===== config.mk =====
export PLATFORM = asap7
export DESIGN_NAME = ofmap_drain_scheduler_flat
export DESIGN_NICKNAME = d
export VERILOG_FILES = /design/src/rtl/ofmap_drain_scheduler_pkg.sv /design/src/rtl/ofmap_drain_scheduler_if.sv /design/src/rtl/ofmap_drain_scheduler_drain_credit_counter.sv /design/src/rtl/ofmap_drain_scheduler.sv /design/src/flat_wrapper.sv
export SDC_FILE = /design/constraint.sdc
export NUM_CORES = 1
export LEC_CHECK = 0
export BUFFER_PORTS_ARGS = -buffer_cell BUFx2_ASAP7_75t_R
export CAP_MARGIN = 20
export CORE_MARGIN = 1.5
export CORE_UTILIZATION = 39
export CORNER = TC
export DETAILED_ROUTE_END_ITERATION = 7
export PLACE_DENSITY = 0.72
export SKIP_LAST_GASP = 1
export SYNTH_ARGS = -nofsm -noshare
export SYNTH_HDL_FRONTEND = slang
export SYNTH_HIERARCHICAL = 1
export SYNTH_MINIMUM_KEEP_SIZE = 0
export SYNTH_SLANG_ARGS = --single-unit
export TNS_END_PERCENT = 30

===== constraint.sdc =====
# times in ps, capacitances in fF
create_clock -name clk -period 2260 [get_ports clk]
set_input_delay 113 -clock clk [delete_from_list [all_inputs] [get_ports clk]]
set_output_delay 113 -clock clk [all_outputs]
set_load 1 [all_outputs]

===== src/rtl/ofmap_drain_scheduler_pkg.sv =====
// Shared definitions for the ofmap drain scheduler slice.
//   - op_mode_e     : operating mode selected by the controller (MODE1..MODE4)
//   - drain_state_e : scheduler FSM states (IDLE, DRAIN, DONE)
//   - L1/L2/L3      : ofmap side lengths for the mode groups
//   - ofmap_volume  : expected drain volume in bytes for a mode
package ofmap_drain_scheduler_pkg;

    localparam int WIN_BYTES = 16;                    // buffer read window width
    localparam int NUM_W     = $clog2(WIN_BYTES + 1); // 0..16 byte counts
    localparam int CNT_W     = 14;                    // holds up to 12100

    localparam int L1 = 55;
    localparam int L2 = 13;
    localparam int L3 = 13;

    typedef enum logic [1:0] {
        MODE1 = 2'd0,
        MODE2 = 2'd1,
        MODE3 = 2'd2,
        MODE4 = 2'd3
    } op_mode_e;

    typedef enum logic [1:0] {
        IDLE  = 2'd0,
        DRAIN = 2'd1,
        DONE  = 2'd2
    } drain_state_e;

    // MODE1/MODE2 share the large layer, MODE3 and MODE4 use their own sides.
    function automatic logic [CNT_W-1:0] ofmap_volume(input op_mode_e m,
                                                      input int l1, input int l2,
                                                      input int l3, input int nf);
        int side;
        case (m)
            MODE3:   side = l2;
            MODE4:   side = l3;
            default: side = l1;
        endcase
        return CNT_W'(nf * side * side);
    endfunction

endpackage


===== src/rtl/ofmap_drain_scheduler_if.sv =====
// Byte-stream bundle between the ofmap buffer, the drain scheduler and the
// compressor.
//   outmap_data / outmap_data_valid_num : buffer read window and its fill
//   send_done                           : buffer marks its final take
//   valid_taken_num                     : bytes consumed from the window
//   cmp_data / cmp_valid_num / cmp_valid: bytes forwarded to the compressor
//   credit_return                       : bytes freed in the downstream FIFO
//
// Handshake: the buffer offers outmap_data_valid_num bytes (its "valid"); the
// scheduler answers in the same cycle with valid_taken_num (its "ready",
// expressed as a byte count). Exactly valid_taken_num bytes transfer on the
// rising edge and the buffer advances its window by that amount; a zero take
// means nothing moved and the window must be held. The compressor side has no
// back-pressure wire: it is protected by credits, returned via credit_return.
interface ofmap_drain_scheduler_if;
    import ofmap_drain_scheduler_pkg::*;

    logic [WIN_BYTES-1:0][7:0] outmap_data;
    logic [NUM_W-1:0]          outmap_data_valid_num;
    logic                      send_done;
    logic [NUM_W-1:0]          valid_taken_num;
    logic [WIN_BYTES-1:0][7:0] cmp_data;
    logic [NUM_W-1:0]          cmp_valid_num;
    logic                      cmp_valid;
    logic [NUM_W-1:0]          credit_return;

    // Environment side: buffer and compressor.
    modport master (
        output outmap_data, outmap_data_valid_num, send_done, credit_return,
        input  valid_taken_num, cmp_data, cmp_valid_num, cmp_valid
    );

    // Scheduler side.
    modport slave (
        input  outmap_data, outmap_data_valid_num, send_done, credit_return,
        output valid_taken_num, cmp_data, cmp_valid_num, cmp_valid
    );

endinterface


===== src/rtl/ofmap_drain_scheduler_drain_credit_counter.sv =====
// Downstream byte-FIFO credit tracker.
//   clk, rst    : clock, synchronous active-high reset (credit -> CREDIT_DEPTH)
//   take_num    : bytes sent downstream this cycle
//   return_num  : bytes freed downstream this cycle
//   credit      : bytes the downstream FIFO can still accept
// Take and return in the same cycle are netted; the result never exceeds
// CREDIT_DEPTH even if the FIFO over-reports freed space.
module drain_credit_counter #(
    parameter int CREDIT_DEPTH = 32,
    parameter int CREDIT_W     = $clog2(CREDIT_DEPTH + 1)
) (
    input  logic                clk,
    input  logic                rst,
    input  logic [4:0]          take_num,
    input  logic [4:0]          return_num,
    output logic [CREDIT_W-1:0] credit
);

    // One spare bit above the widest operand so credit + return cannot wrap.
    localparam int SUM_W = ((CREDIT_W > 5) ? CREDIT_W : 5) + 1;

    logic [SUM_W-1:0] netted;

    // take_num never exceeds credit, so the subtraction cannot underflow.
    assign netted = SUM_W'(credit) + SUM_W'(return_num) - SUM_W'(take_num);

    always_ff @(posedge clk) begin
        if (rst) begin
            credit <= CREDIT_W'(CREDIT_DEPTH);
        end else if (netted > SUM_W'(CREDIT_DEPTH)) begin
            credit <= CREDIT_W'(CREDIT_DEPTH);
        end else begin
            credit <= netted[CREDIT_W-1:0];
        end
    end

endmodule


===== src/rtl/ofmap_drain_scheduler.sv =====
// Drains the output-feature-map buffer into the compressor after a conv.
//   clk, rst            : clock, synchronous active-high reset
//   mode_in/change_mode : mode select, latched only while IDLE
//   drain_start         : begin a drain (honoured only while IDLE)
//   bus (slave)         : buffer window in, compressor bytes/credits out
//   drain_busy          : high while draining
//   drain_done          : one-cycle pulse on a volume-matched completion
//   drain_err           : sticky volume mismatch, cleared at next drain_start
//   byte_count          : bytes sent in the current/last drain
//   stall_cycles        : only with OFMAP_DRAIN_STALL_CNT_EN defined; cycles
//                         where data waited on zero credit (saturating)
//   fsm_state           : debug view of the FSM state
module ofmap_drain_scheduler
    import ofmap_drain_scheduler_pkg::*;
#(
    parameter int MAX_TAKE     = 16,
    parameter int CREDIT_DEPTH = 32,
    parameter int L1_SIZE      = L1,
    parameter int L2_SIZE      = L2,
    parameter int L3_SIZE      = L3,
    parameter int NUM_FILTER   = 4
) (
    input  logic                   clk,
    input  logic                   rst,
    input  logic [1:0]             mode_in,
    input  logic                   change_mode,
    input  logic                   drain_start,
    ofmap_drain_scheduler_if.slave bus,
    output logic                   drain_busy,
    output logic                   drain_done,
    output logic                   drain_err,
    output logic [CNT_W-1:0]       byte_count,
`ifdef OFMAP_DRAIN_STALL_CNT_EN
    output logic [15:0]            stall_cycles,
`endif
    output drain_state_e           fsm_state
);

    localparam int CREDIT_W = $clog2(CREDIT_DEPTH + 1);

    drain_state_e          state_q, state_d;
    op_mode_e              mode_q, start_mode;
    logic [CNT_W-1:0]      exp_vol, remain, sum_count;
    logic [CREDIT_W-1:0]   credit;
    logic [NUM_W-1:0]      avail_cap, credit_cap, remain_cap, take;

    // A mode change arriving with drain_start applies to that drain.
    assign start_mode = change_mode ? op_mode_e'(mode_in) : mode_q;

    // Take = min(window fill, credit, MAX_TAKE, bytes still owed). Each term
    // is clamped to MAX_TAKE first so the final min works on narrow values.
    assign remain     = exp_vol - byte_count;
    assign avail_cap  = (bus.outmap_data_valid_num > NUM_W'(MAX_TAKE)) ?
                        NUM_W'(MAX_TAKE) : bus.outmap_data_valid_num;
    assign credit_cap = (credit > CREDIT_W'(MAX_TAKE)) ?
                        NUM_W'(MAX_TAKE) : credit[NUM_W-1:0];
    assign remain_cap = (remain > CNT_W'(MAX_TAKE)) ?
                        NUM_W'(MAX_TAKE) : remain[NUM_W-1:0];

    always_comb begin
        take = avail_cap;
        if (credit_cap < take) take = credit_cap;
        // Once the full volume is sent the take is pinned at zero until the
        // buffer confirms with send_done.
        if (remain_cap < take) take = remain_cap;
        if (state_q != DRAIN)  take = '0;
    end

    assign sum_count = byte_count + CNT_W'(take);

    assign bus.valid_taken_num = take;
    assign bus.cmp_data        = bus.outmap_data;
    assign bus.cmp_valid_num   = take;
    assign bus.cmp_valid       = (take != '0);

    assign drain_busy = (state_q == DRAIN);
    assign drain_done = (state_q == DONE) && !drain_err;
    assign fsm_state  = state_q;

    drain_credit_counter #(
        .CREDIT_DEPTH (CREDIT_DEPTH),
        .CREDIT_W     (CREDIT_W)
    ) u_credit (
        .clk        (clk),
        .rst        (rst),
        .take_num   (take),
        .return_num (bus.credit_return),
        .credit     (credit)
    );

    always_ff @(posedge clk) begin
        if (rst) state_q <= IDLE;
        else     state_q <= state_d;
    end

    always_comb begin
        state_d = state_q;
        case (state_q)
            IDLE:    if (drain_start)   state_d = DRAIN;
            DRAIN:   if (bus.send_done) state_d = DONE;
            DONE:    state_d = IDLE;
            default: state_d = IDLE;
        endcase
    end

    always_ff @(posedge clk) begin
        if (rst) begin
            mode_q     <= MODE1;
            exp_vol    <= ofmap_volume(MODE1, L1_SIZE, L2_SIZE, L3_SIZE, NUM_FILTER);
            byte_count <= '0;
            drain_err  <= 1'b0;
        end else begin
            case (state_q)
                IDLE: begin
                    if (change_mode) mode_q <= op_mode_e'(mode_in);
                    if (drain_start) begin
                        exp_vol    <= ofmap_volume(start_mode, L1_SIZE, L2_SIZE,
                                                   L3_SIZE, NUM_FILTER);
                        byte_count <= '0;
                        drain_err  <= 1'b0;
                    end
                end
                DRAIN: begin
                    byte_count <= sum_count;
                    // The final take counts toward the total being judged.
                    if (bus.send_done && (sum_count != exp_vol)) drain_err <= 1'b1;
                end
                default: ;
            endcase
        end
    end

`ifdef OFMAP_DRAIN_STALL_CNT_EN
    always_ff @(posedge clk) begin
        if (rst) begin
            stall_cycles <= '0;
        end else if ((state_q == IDLE) && drain_start) begin
            stall_cycles <= '0;
        end else if ((state_q == DRAIN) && (bus.outmap_data_valid_num != '0) &&
                     (credit == '0) && (stall_cycles != 16'hFFFF)) begin
            stall_cycles <= stall_cycles + 16'd1;
        end
    end
`endif

endmodule


===== src/flat_wrapper.sv =====
// flat-port wrapper written by rule: the top's interface ports become plain ports
module ofmap_drain_scheduler_flat import ofmap_drain_scheduler_pkg::*;
#(
    parameter int MAX_TAKE     = 16,
    parameter int CREDIT_DEPTH = 32,
    parameter int L1_SIZE      = L1,
    parameter int L2_SIZE      = L2,
    parameter int L3_SIZE      = L3,
    parameter int NUM_FILTER   = 4
)
  (clk, rst, mode_in, change_mode, drain_start, drain_busy, drain_done, drain_err, byte_count, fsm_state, bus_outmap_data, bus_outmap_data_valid_num, bus_send_done, bus_credit_return, bus_valid_taken_num, bus_cmp_data, bus_cmp_valid_num, bus_cmp_valid);
  ofmap_drain_scheduler_if bus_i ();
  input  logic clk;
  input  logic rst;
  input  logic [1:0] mode_in;
  input  logic change_mode;
  input  logic drain_start;
  output logic drain_busy;
  output logic drain_done;
  output logic drain_err;
  output logic [CNT_W-1:0] byte_count;
  output drain_state_e fsm_state;
  input wire logic [$bits(bus_i.outmap_data)-1:0] bus_outmap_data;
  input wire logic [$bits(bus_i.outmap_data_valid_num)-1:0] bus_outmap_data_valid_num;
  input wire logic [$bits(bus_i.send_done)-1:0] bus_send_done;
  input wire logic [$bits(bus_i.credit_return)-1:0] bus_credit_return;
  output wire logic [$bits(bus_i.valid_taken_num)-1:0] bus_valid_taken_num;
  output wire logic [$bits(bus_i.cmp_data)-1:0] bus_cmp_data;
  output wire logic [$bits(bus_i.cmp_valid_num)-1:0] bus_cmp_valid_num;
  output wire logic [$bits(bus_i.cmp_valid)-1:0] bus_cmp_valid;
  assign bus_i.outmap_data = bus_outmap_data;
  assign bus_i.outmap_data_valid_num = bus_outmap_data_valid_num;
  assign bus_i.send_done = bus_send_done;
  assign bus_i.credit_return = bus_credit_return;
  assign bus_valid_taken_num = bus_i.valid_taken_num;
  assign bus_cmp_data = bus_i.cmp_data;
  assign bus_cmp_valid_num = bus_i.cmp_valid_num;
  assign bus_cmp_valid = bus_i.cmp_valid;
  ofmap_drain_scheduler #(.MAX_TAKE(MAX_TAKE), .CREDIT_DEPTH(CREDIT_DEPTH), .L1_SIZE(L1_SIZE), .L2_SIZE(L2_SIZE), .L3_SIZE(L3_SIZE), .NUM_FILTER(NUM_FILTER)) u_core (.clk(clk), .rst(rst), .mode_in(mode_in), .change_mode(change_mode), .drain_start(drain_start), .bus(bus_i), .drain_busy(drain_busy), .drain_done(drain_done), .drain_err(drain_err), .byte_count(byte_count), .fsm_state(fsm_state));
endmodule

==> impl_metrics.json, run 1 <==
{
  "status": "finished clean",
  "fp.dieW_um": 15.8,
  "netlist.top_cell.by_area": "BUFx2",
  "timing.setup.critical_path_class": "reg -> reg",
  "pre_cts_slack_ps": 1328,
  "postRouteAntennaNets": 0,
  "synth_top_cell_area_share_pct": 17.2,
  "first_global_vias": 4211,
  "cts.htree.levels": 1,
  "routedWlPerCell_um": 2.28,
  "critPathTopFamily": "compound AO/OA/AOI/OAI gates",
  "clk-insertion-delay-late_ps": 55,
  "area_grow_syn2layout_pct": -9.67,
  "synth_instances": 600,
  "cts_sinks": 26,
  "coreArea_um2": 162,
  "timing.critical_path.required_ps": 2316,
  "regToRegStartpoint": "u_core/exp_vol[11]",
  "cpPeakStageDelay_ps": 129,
  "crit_chain": "INVx2 > AO22x1 > AO32x1 > XNOR2x1 > OR5x1 > OR4x1 > AOI22x1 > OA33x2 > NAND2x1 > AOI21x1 > FAx1 > INVx1 > OR4x1 > AO21x1 > OR3x1 > OR5x1 > OA21x2 > OR4x1 > AO211x2 > AO21x2",
  "post-cts-setup-buffers": 0,
  "cts-buffers-inserted": 3,
  "grtUsagem4_pct": 1.20,
  "synth.avg_cell_area_um2": 0.107,
  "cp_num_cells": 20,
  "critical_path.slowest_cell": "DFFHQNx1",
  "final_critical_path_share_of_the_clock_period_pct": 41.5,
  "antenna-diode-count": 0,
  "worst-r2r-cell-count": 20,
  "critical_path.n_buffers_inverters": 2,
  "synth.ff_latch_count": 26,
  "cts_tree": "built",
  "worstSetupStartpoint": "u_core/exp_vol[11]",
  "grt_first_pass_wirelength_um": 2050,
  "postRouteWirelength_um": 1320,
  "postSynthNetCount": 753,
  "grt_start_max_net_pins": 19,
  "timing_hold_violations_final": 0,
  "max_cap_viols": 0,
  "grt_remaining_overflow": 0,
  "cts-resized-gates": 0,
  "gr-usage-m3_pct": 12.9,
  "fin_skew_ps": 3.42,
  "worst_r2r_endpoint": "u_core/drain_err",
  "port_buffers": 45,
  "dp.final_hpwl_um": 1090,
  "grt_util_all_layers_pct": 6.13,
  "synth.most_common_cell": "BUFx2",
  "grt_util_m2_pct": 12.8,
  "drc_violations_left": 0,
  "clockBufferDepth": 2,
  "std_cell_rows": 47,
  "1st_iter_drt_viols": 137,
  "postSynth.topFlopCell": "DFFHQNx1",
  "maxSlewViolCount": 0,
  "max-slew-margin-rel_pct": 43.7,
  "post_route_cells_drive_above_1_share_pct": 37.1,
  "setup-violations-final": 0,
  "power_leakage_nw": 50.0,
  "sum_of_negative_setup_slack_ps": 0,
  "detail_route.first_pass.iterations": 4,
  "synth_async_sr_flop_share_pct": 0,
  "worst_path_most_repeated_cell": "OR4x1",
  "gr-max-usage-layer": "M3",
  "grt_setup_unrepaired": "false",
  "clockRootBuffer": "BUFx4",
  "hold_path_class": "reg -> reg",
  "arrival_ps": 993,
  "worst_hold_slack_ps": 74.1,
  "synth.cell_area_um2": 64.1,
  "gpl.final_weighted_congestion": 0.547,
  "leading_cell_types_by_total_area_after_synthesis": "BUFx2 17%, DFFHQNx1 12%, AO21x1 4.5%, XNOR2x2 4.5%, AND2x2 3.5%",
  "cts-hold-fix-buffers": 0,
  "floorplan.io_pins": 303,
  "worstSetupStartpointType": "register",
  "synth-seq-area-share_pct": 11.8,
  "timing.final.ws_setup_ps": 1322,
  "initial_utilization_pct": 39.5,
  "timing_worst_slew_pin_value_ps": 180,
  "power.density_nw_per_um2": 988,
  "timing.fmax_mhz": 1070,
  "finalNetCount": 639,
  "number_of_unique_standard_cell_types_used_by_synthesis": 51,
  "reg2reg_setup_slack_ps": 1322,
  "yosysWarnings": 34,
  "final_period_minus_worst_setup_slack_ps": 938,
  "detailroute.via_count": 4586,
  "post-layout-total-power_mw": 0.0572,
  "die_area_um2": 250,
  "chipHeight_um": 15.8,
  "timing.critical_path.to": "u_core/drain_err",
  "synth.top_cells.by_count": "151 x BUFx2, 48 x INVx1, 33 x AO21x1, 26 x AND2x2, 26 x DFFHQNx1",
  "largest_fanout_of_any_net_on_the_critical_path": 17,
  "worstSetupEndpointType": "register",
  "worst_setup_hold_path_clk_slew_ps": 28,
  "ir_worst_vdd_mv": 0.294,
  "via_per_inst": 7.92
}
## flip-flops by register name, indices dropped and copies added (netlist names)
register / count
u_core/byte_count: 14
u_core/u_credit/credit: 6
u_core/exp_vol: 2
u_core/fsm_state: 2
u_core/drain_err: 1
u_core/mode_q: 1
## worst register-to-register path, delay by kind of cell (launching register included)
family / cells / stage delay, ps
adder cells (fa/ha/maj): 1 / 90
AND/OR/NAND/NOR: 7 / 297
flip-flops: 1 / 129
XOR/XNOR: 1 / 32
AO/OA/AOI/OAI: 9 / 304
buffers and inverters: 2 / 86
## final cells by class
| type | count | area (um^2) |
|---|---|---|
| clock buffer | 4 | 0.423 |
| fill | 762 | 105 |
| inverter | 52 | 2.33 |
| multi-input combinational | 358 | 41.5 |
| sequential | 26 | 7.58 |
| tap | 94 | 2.74 |
| timing repair buffer | 45 | 3.28 |
## cells in the final DEF, fill, tap and decap left out, types with 4 or more instances in the layout
cell type,netlist,layout
AND2x2,26,26
AND3x1,17,17
AND4x1,7,7
AO211x2,7,7
AO21x1,33,33
AO221x1,9,9
AO22x1,5,5
AO32x1,7,7
AOI21x1,19,19
AOI22x1,4,4
BUFx2,151,45
DFFHQNx1,26,26
FAx1,8,8
INVx1,48,48
INVx2,4,4
NAND2x1,22,22
NAND3x1,5,5
NOR2x1,25,25
OA211x2,8,8
OA21x2,18,18
OA22x2,4,4
OAI21x1,7,7
OR2x2,20,20
OR3x1,23,23
OR4x1,15,15
OR5x1,5,5
XNOR2x1,6,6
XNOR2x2,18,18
XOR2x2,7,7
## per-stage QoR
stage | instances | cell area [um^2] | util, %
floorplan | 600 | 64.1 | -
global placement | 575 | 57.5 | 35.4
detailed placement | 575 | 57.5 | 35.4
CTS | 579 | 57.9 | 35.6
global route | 579 | 57.9 | 35.6
finish | 579 | 57.9 | 35.6
## worst min-delay path by stage
stage | slack [ps] | cells after the start | from | endpoint
floorplan | 70 | 2 | u_core/mode_q[1] | u_core/mode_q[1]
global placement | 72 | 2 | u_core/mode_q[1] | u_core/mode_q[1]
detailed placement | 73 | 2 | u_core/mode_q[1] | u_core/mode_q[1]
CTS | 73 | 2 | u_core/mode_q[1] | u_core/mode_q[1]
global route | 77 | 2 | u_core/mode_q[1] | u_core/mode_q[1]
finish | 74 | 2 | u_core/mode_q[1] | u_core/mode_q[1]
## report_power, final
part	switching [mW]	total (mW)	internal, mW
clock	0.00411	0.00735	0.00323
combinational	0.0177	0.0328	0.0150
sequential	0.00172	0.0171	0.0154
## routing by layer
| metal | vias to the layer above | wire length [um] | share of wire (%) |
|---|---|---|---|
| M4 | 223 | 108 | 8.2 |
| M3 | 210 | 656 | 50 |
| M1 | 1681 | - | - |
| M6 | 2 | 21 | 1.6 |
| M5 | 60 | 79 | 6.0 |
| M2 | 2410 | 453 | 34 |
| M7 | - | 1 | 0.076 |
## cells by family after synthesis
group / share of synthesized area, %
AOI/OAI and AO/OA: 28.1
xor gates and xnor gates: 8.17
adders and majority gates: 2.75
buffers and inverters: 23.4
DFF: 11.8
and+or+nand+nor: 25.8
Power figures use the tool's default switching activity.
==> run 2: changes to the inputs <==
==> constraint.sdc (replaced) <==
# times in ps, capacitances in fF
create_clock -name clk -period 910 [get_ports clk]
set_input_delay 45.5 -clock clk [delete_from_list [all_inputs] [get_ports clk]]
set_output_delay 45.5 -clock clk [all_outputs]
set_load 1 [all_outputs]
==> run 2 against run 1 <==
Wire length increased by 1.4%. Fmax up 6.4%. Register-to-register slack worse by 1300 ps. Flip-flop and latch count is the same. Worst setup slack worse by 1300 ps. Worst hold slack worse by 68 ps. Cell area rose by 1.7%. Sequential power increased by 140%. Clock skew is 0.41 ps higher. Largest cell class unchanged. Largest power group unchanged.
==> impl_metrics.json, run 2 (synthesis results as in run 1) <==
{
  "coreArea_um2": 162,
  "power_leakage_nw": 52.3,
  "fin_skew_ps": 3.83,
  "timing.setup.critical_path_class": "reg -> reg",
  "flip_flop_count_of_the_largest_register_all_copies_and_words_added": 14,
  "die_area_um2": 250,
  "pre_cts_slack_ps": 39.7,
  "floorplan.io_pins": 303,
  "timing_hold_violations_final": 0,
  "postRouteWirelength_um": 1340,
  "status": "finished clean",
  "power_report.internal_total_mw": 0.0824,
  "area_grow_syn2layout_pct": -8.14,
  "grt_first_pass_wirelength_um": 2080,
  "first_global_vias": 4202,
  "clk-insertion-delay-late_ps": 56,
  "cts-buffers-inserted": 3,
  "register_bank_with_the_most_flops": "u_core/byte_count",
  "chipHeight_um": 15.8,
  "num-fill-cells": 807,
  "post-layout-total-power_mw": 0.142,
  "comb_power_share_pct": 58.8,
  "regToRegStartpoint": "u_core/byte_count[5]",
  "placedCellCount": 586,
  "post_route_cells_drive_above_1_share_pct": 38.5,
  "arrival_ps": 939,
  "timing.final.ws_setup_ps": 29.0,
  "via_per_inst": 7.95,
  "worst_setup_hold_path_clk_slew_ps": 30,
  "hold_path_class": "in -> reg",
  "postRouteAntennaNets": 0,
  "antenna-diode-count": 0,
  "final_period_minus_worst_setup_slack_ps": 881,
  "timing.fmax_mhz": 1140,
  "cts_tree": "built",
  "cts_sinks": 26,
  "timing_worst_slew_pin_value_ps": 142,
  "drc_violations_left": 0,
  "sum_of_negative_setup_slack_ps": 0,
  "pwr-share-clk_pct": 12.3,
  "grt_util_all_layers_pct": 6.28,
  "clockBufferDepth": 2,
  "routedWlPerCell_um": 2.27,
  "max_cap_viols": 0,
  "final_common_cell": "INVx1",
  "final_critical_path_share_of_the_clock_period_pct": 96.8,
  "detail_route.first_pass.iterations": 4,
  "ir_worst_vdd_mv": 0.700,
  "clockRootBuffer": "BUFx4",
  "dp.final_hpwl_um": 1110,
  "layout.core_utilization_pct": 36.3,
  "layoutNonFillerInstCount": 590,
  "hold_path_startpoint": "bus_send_done",
  "initial_utilization_pct": 39.5,
  "cts-hold-fix-buffers": 0,
  "grt_remaining_overflow": 0,
  "port_buffers": 45,
  "flop_pwr_share_pct": 28.9,
  "power.density_nw_per_um2": 2410,
  "switching_power_mw": 0.0592,
  "1st_iter_drt_viols": 102,
  "worstSetupStartpoint": "u_core/byte_count[5]",
  "grt_setup_unrepaired": "false",
  "most-common-layout-cells": "48 x INVx1, 45 x BUFx2, 33 x AO21x1",
  "worstSetupEndpointType": "register",
  "post-cts-setup-buffers": 0,
  "setup-violations-final": 0,
  "cts-resized-gates": 0,
  "cts.htree.levels": 1,
  "finalNetCount": 650,
  "worstSetupStartpointType": "register",
  "gpl.final_weighted_congestion": 0.550,
  "timing.critical_path.required_ps": 968,
  "fp.dieW_um": 15.8,
  "maxSlewViolCount": 0,
  "std_cell_rows": 47,
  "grt_start_max_net_pins": 17,
  "max-slew-margin-rel_pct": 55.6,
  "power.share.switching_pct": 41.8,
  "largestRegisters": "u_core/byte_count x14, u_core/u_credit/credit x6",
  "largest_fanout_of_any_net_on_the_critical_path": 11,
  "detailroute.via_count": 4690
}
[run 2: cell count changes in the layout (fill, tap and decap cells not counted)]
cell,delta
INVx3,+1
BUFx6f,+1
BUFx4f,-1
BUFx3,+10
[run 2: worst paths after layout]
| kind | end | slack [ps] | cells after the start |
|---|---|---|---|
| hold / removal | u_core/fsm_state[1] | 6 | 2 |
| setup reg to reg | u_core/drain_err | 29 | 20 |
| hold reg to reg | u_core/mode_q[1] | 74 | 2 |
| setup / recovery | u_core/drain_err | 29 | 20 |
[run 2: worst max-delay path, stage by stage, from the launching register on]
cell and delay (ps):
DFFHQNx1 96, XNOR2x2 41, AND5x1 46, AO32x1 54
NOR3x1 29, OR5x1 60, OR4x1 59, AOI22x1 30
OA33x2 46, NAND2x1 15, AOI21x1 38, FAx1 88
INVx1 22, OR4x1 37, AO21x1 25, OR3x1 33
OR5x1 47, OA21x2 19, OR4x1 40, AO211x2 26
AO21x2 23
[run 2: power by group through the flow]
stage               clock network (mW)  logic (mW)  registers [mW]
floorplan                            0      0.0866          0.0415
global placement                     0      0.0813          0.0425
detailed placement                   0      0.0830          0.0425
CTS                             0.0174      0.0832          0.0409
global route                    0.0184      0.0868          0.0411
finish                          0.0174      0.0833          0.0409
[run 2: final cells by class]
cell class | instances | area (um^2) | area share (%)
Sequential cell | 26 | 7.58 | 12.9
Multi-Input combinational cell | 358 | 41.5 | 70.6
Inverter | 52 | 2.33 | 3.96
Tap cell | 94 | 2.74 | 4.66
Clock inverter | 1 | 0.0729 | 0.124
Clock buffer | 3 | 0.306 | 0.520
Timing Repair Buffer | 56 | 4.30 | 7.31
[run 2: stage by stage]
stage	cell area (um^2)	hold WS, ps
floorplan	64.1	50.8
global placement	58.5	71.1
detailed placement	58.5	70.9
CTS	58.9	6.36
global route	58.9	5.76
finish	58.9	6.43
[run 2: layer usage]
metal / routed length [um] / GRT usage [%] / up-vias
M5: 84 / 2.31 / 60
M6: 21 / 1.25 / 2
M1: - / - / 1705
M3: 643 / 12.8 / 261
M4: 115 / 1.12 / 223
M2: 472 / 13.4 / 2439
M7: 1 / 0.0691 / -
==> run 3: changes to the inputs <==
--- a/config.mk
+++ b/config.mk
@@ -7,6 +7,7 @@
 export LEC_CHECK = 0
 export BUFFER_PORTS_ARGS = -buffer_cell BUFx2_ASAP7_75t_R
 export CAP_MARGIN = 20
+export CORE_ASPECT_RATIO = 0.8
 export CORE_MARGIN = 1.5
 export CORE_UTILIZATION = 39
 export CORNER = TC
==> run 3 against run 2 <==
First-iteration DRC count is 9.8% higher. Via count grew 1.1%. Global-route usage is 0.089 points lower. Register-to-register slack improved by 4 ps. Core utilization down 0.070 points. Sequential share of layout area is essentially flat. Non-clock buffer count is 1 higher. Final cell count decreased by 1.5%. Clock skew down 0.70 ps. Worst hold slack improved by 2.2 ps.
==> impl_metrics.json, run 3 (synthesis results as in run 1) <==
{
  "switching_power_mw": 0.0587,
  "pwr-share-clk_pct": 12.9,
  "detail_route.first_pass.iterations": 4,
  "clockBufferDepth": 2,
  "1st_iter_drt_viols": 112,
  "floorplan.io_pins": 303,
  "finalNetCount": 651,
  "area_grow_syn2layout_pct": -8.39,
  "final_period_minus_worst_setup_slack_ps": 876,
  "antenna-diode-count": 0,
  "setup-violations-final": 0,
  "maxSlewViolCount": 0,
  "register_bank_with_the_most_flops": "u_core/byte_count",
  "largest_fanout_of_any_net_on_the_critical_path": 9,
  "cpPeakStageDelay_ps": 91,
  "fp.dieW_um": 17.3,
  "most-common-layout-cells": "48 x INVx1, 45 x BUFx2, 33 x AO21x1",
  "m3RoutedLength_um": 604,
  "timing_hold_violations_final": 0,
  "grt_remaining_overflow": 0,
  "wl_m4_um": 128,
  "initial_utilization_pct": 39.5,
  "port_buffers": 45,
  "critical_path.n_buffers_inverters": 2,
  "status": "finished clean",
  "worst_setup_hold_path_clk_slew_ps": 28,
  "power.density_nw_per_um2": 2430,
  "die_area_um2": 251,
  "worstSetupStartpointType": "register",
  "chipHeight_um": 14.5,
  "grt_setup_unrepaired": "false",
  "worstSetupEndpointType": "register",
  "timing.setup.critical_path_class": "reg -> reg",
  "wirelength_m2_um": 518,
  "worst_path_most_repeated_cell": "OR4x1",
  "clockRootBuffer": "BUFx4",
  "post-layout-total-power_mw": 0.143,
  "cts-resized-gates": 0,
  "cts-hold-fix-buffers": 0,
  "largestRegisters": "u_core/byte_count x14, u_core/u_credit/credit x6",
  "std_cell_rows": 42,
  "cts-buffers-inserted": 3,
  "arrival_ps": 932,
  "fin_skew_ps": 3.12,
  "clk-insertion-delay-late_ps": 55,
  "timing.fmax_mhz": 1140,
  "timing_worst_slew_pin_value_ps": 143,
  "first_global_vias": 4258,
  "postRouteAntennaNets": 0,
  "timing.critical_path.required_ps": 966,
  "coreArea_um2": 162,
  "ir_worst_vdd_mv": 0.667,
  "num-fill-cells": 761,
  "post-cts-setup-buffers": 0,
  "final_critical_path_share_of_the_clock_period_pct": 96.3,
  "crit_chain": "INVx2 > FAx1 > OAI21x1 > OR3x1 > AO21x1 > OR5x1 > OR4x1 > AOI22x1 > OA33x2 > NAND2x1 > AOI21x1 > FAx1 > INVx1 > OR4x1 > AO21x1 > OR3x1 > OR5x1 > OA21x2 > OR4x1 > AO211x2 > AO21x2",
  "detailroute.via_count": 4742,
  "grt_first_pass_wirelength_um": 2110,
  "postRouteWirelength_um": 1340,
  "max_cap_viols": 0,
  "flip_flop_count_of_the_largest_register_all_copies_and_words_added": 14,
  "final_common_cell": "INVx1",
  "routedWlPerCell_um": 2.31,
  "critPathTopFamily": "simple AND/OR/NAND/NOR gates",
  "power_report.internal_total_mw": 0.0839,
  "grt_start_max_net_pins": 17,
  "post_route_cells_drive_above_1_share_pct": 38.6,
  "power_leakage_nw": 52.5,
  "comb_power_share_pct": 58.3,
  "dp.final_hpwl_um": 1090,
  "grt_util_all_layers_pct": 6.19,
  "flop_pwr_share_pct": 28.7,
  "cts_tree": "built",
  "gpl.final_weighted_congestion": 0.560,
  "cts.htree.levels": 1,
  "power.share.switching_pct": 41.2,
  "hold_path_class": "in -> reg",
  "drc_violations_left": 0,
  "max-slew-margin-rel_pct": 55.4,
  "layout.core_utilization_pct": 36.2,
  "cts_sinks": 26,
  "critical_path.slowest_cell": "FAx1",
  "sum_of_negative_setup_slack_ps": 0,
  "via_per_inst": 8.16
}
-- run 3: area by class of cell --
class                   count  area (um^2)  area share (%)
well taps                  84         2.45            4.17
multi-input cells         358         41.5            70.7
repair buffers             57         4.39            7.47
flip-flops and latches     26         7.58            12.9
inverters                  52         2.33            3.97
clock buffers               4        0.423           0.720
-- run 3: stage by stage --
| step | instance area (um^2) | hold WS (ps) | setup WS (ps) | std cells |
|---|---|---|---|---|
| 6_report | 58.7 | 8.58 | 33.5 | 581 |
| 5_1_grt | 58.7 | 8.61 | 5.25 | 581 |
| 2_1_floorplan | 64.1 | 50.8 | 94.9 | 600 |
| 3_5_place_dp | 58.3 | 70.8 | 41.7 | 577 |
| 3_3_place_gp | 58.3 | 70.2 | 52.6 | 577 |
| 4_1_cts | 58.7 | 8.77 | 39.6 | 581 |
-- run 3: layer usage --
layer  global-route usage [%]  part of all wire (%)
M2                       14.9                    39
M3                       11.9                    45
M4                      0.527                   9.6
M5                       1.85                   5.1
M6                       1.43                   1.5
M7                          0                     0
-- run 3: worst paths after layout --
path	start	end	slack, ps	cells after the start
worst max-delay path	u_core/exp_vol[7]	u_core/drain_err	34	21
worst min-delay path	bus_send_done	u_core/fsm_state[1]	9	2
worst max register to register	u_core/exp_vol[7]	u_core/drain_err	34	21
worst min register to register	u_core/mode_q[1]	u_core/mode_q[1]	73	2
-- run 3: power by group through the flow --
stage                     Combinational [mW]  Sequential (mW)  Clock [mW]
after global placement                0.0813           0.0425           0
after CTS                             0.0830           0.0410      0.0184
after detailed placement              0.0828           0.0425           0
final                                 0.0832           0.0410      0.0185
after floorplan                       0.0866           0.0415           0
after global routing                  0.0869           0.0412      0.0192
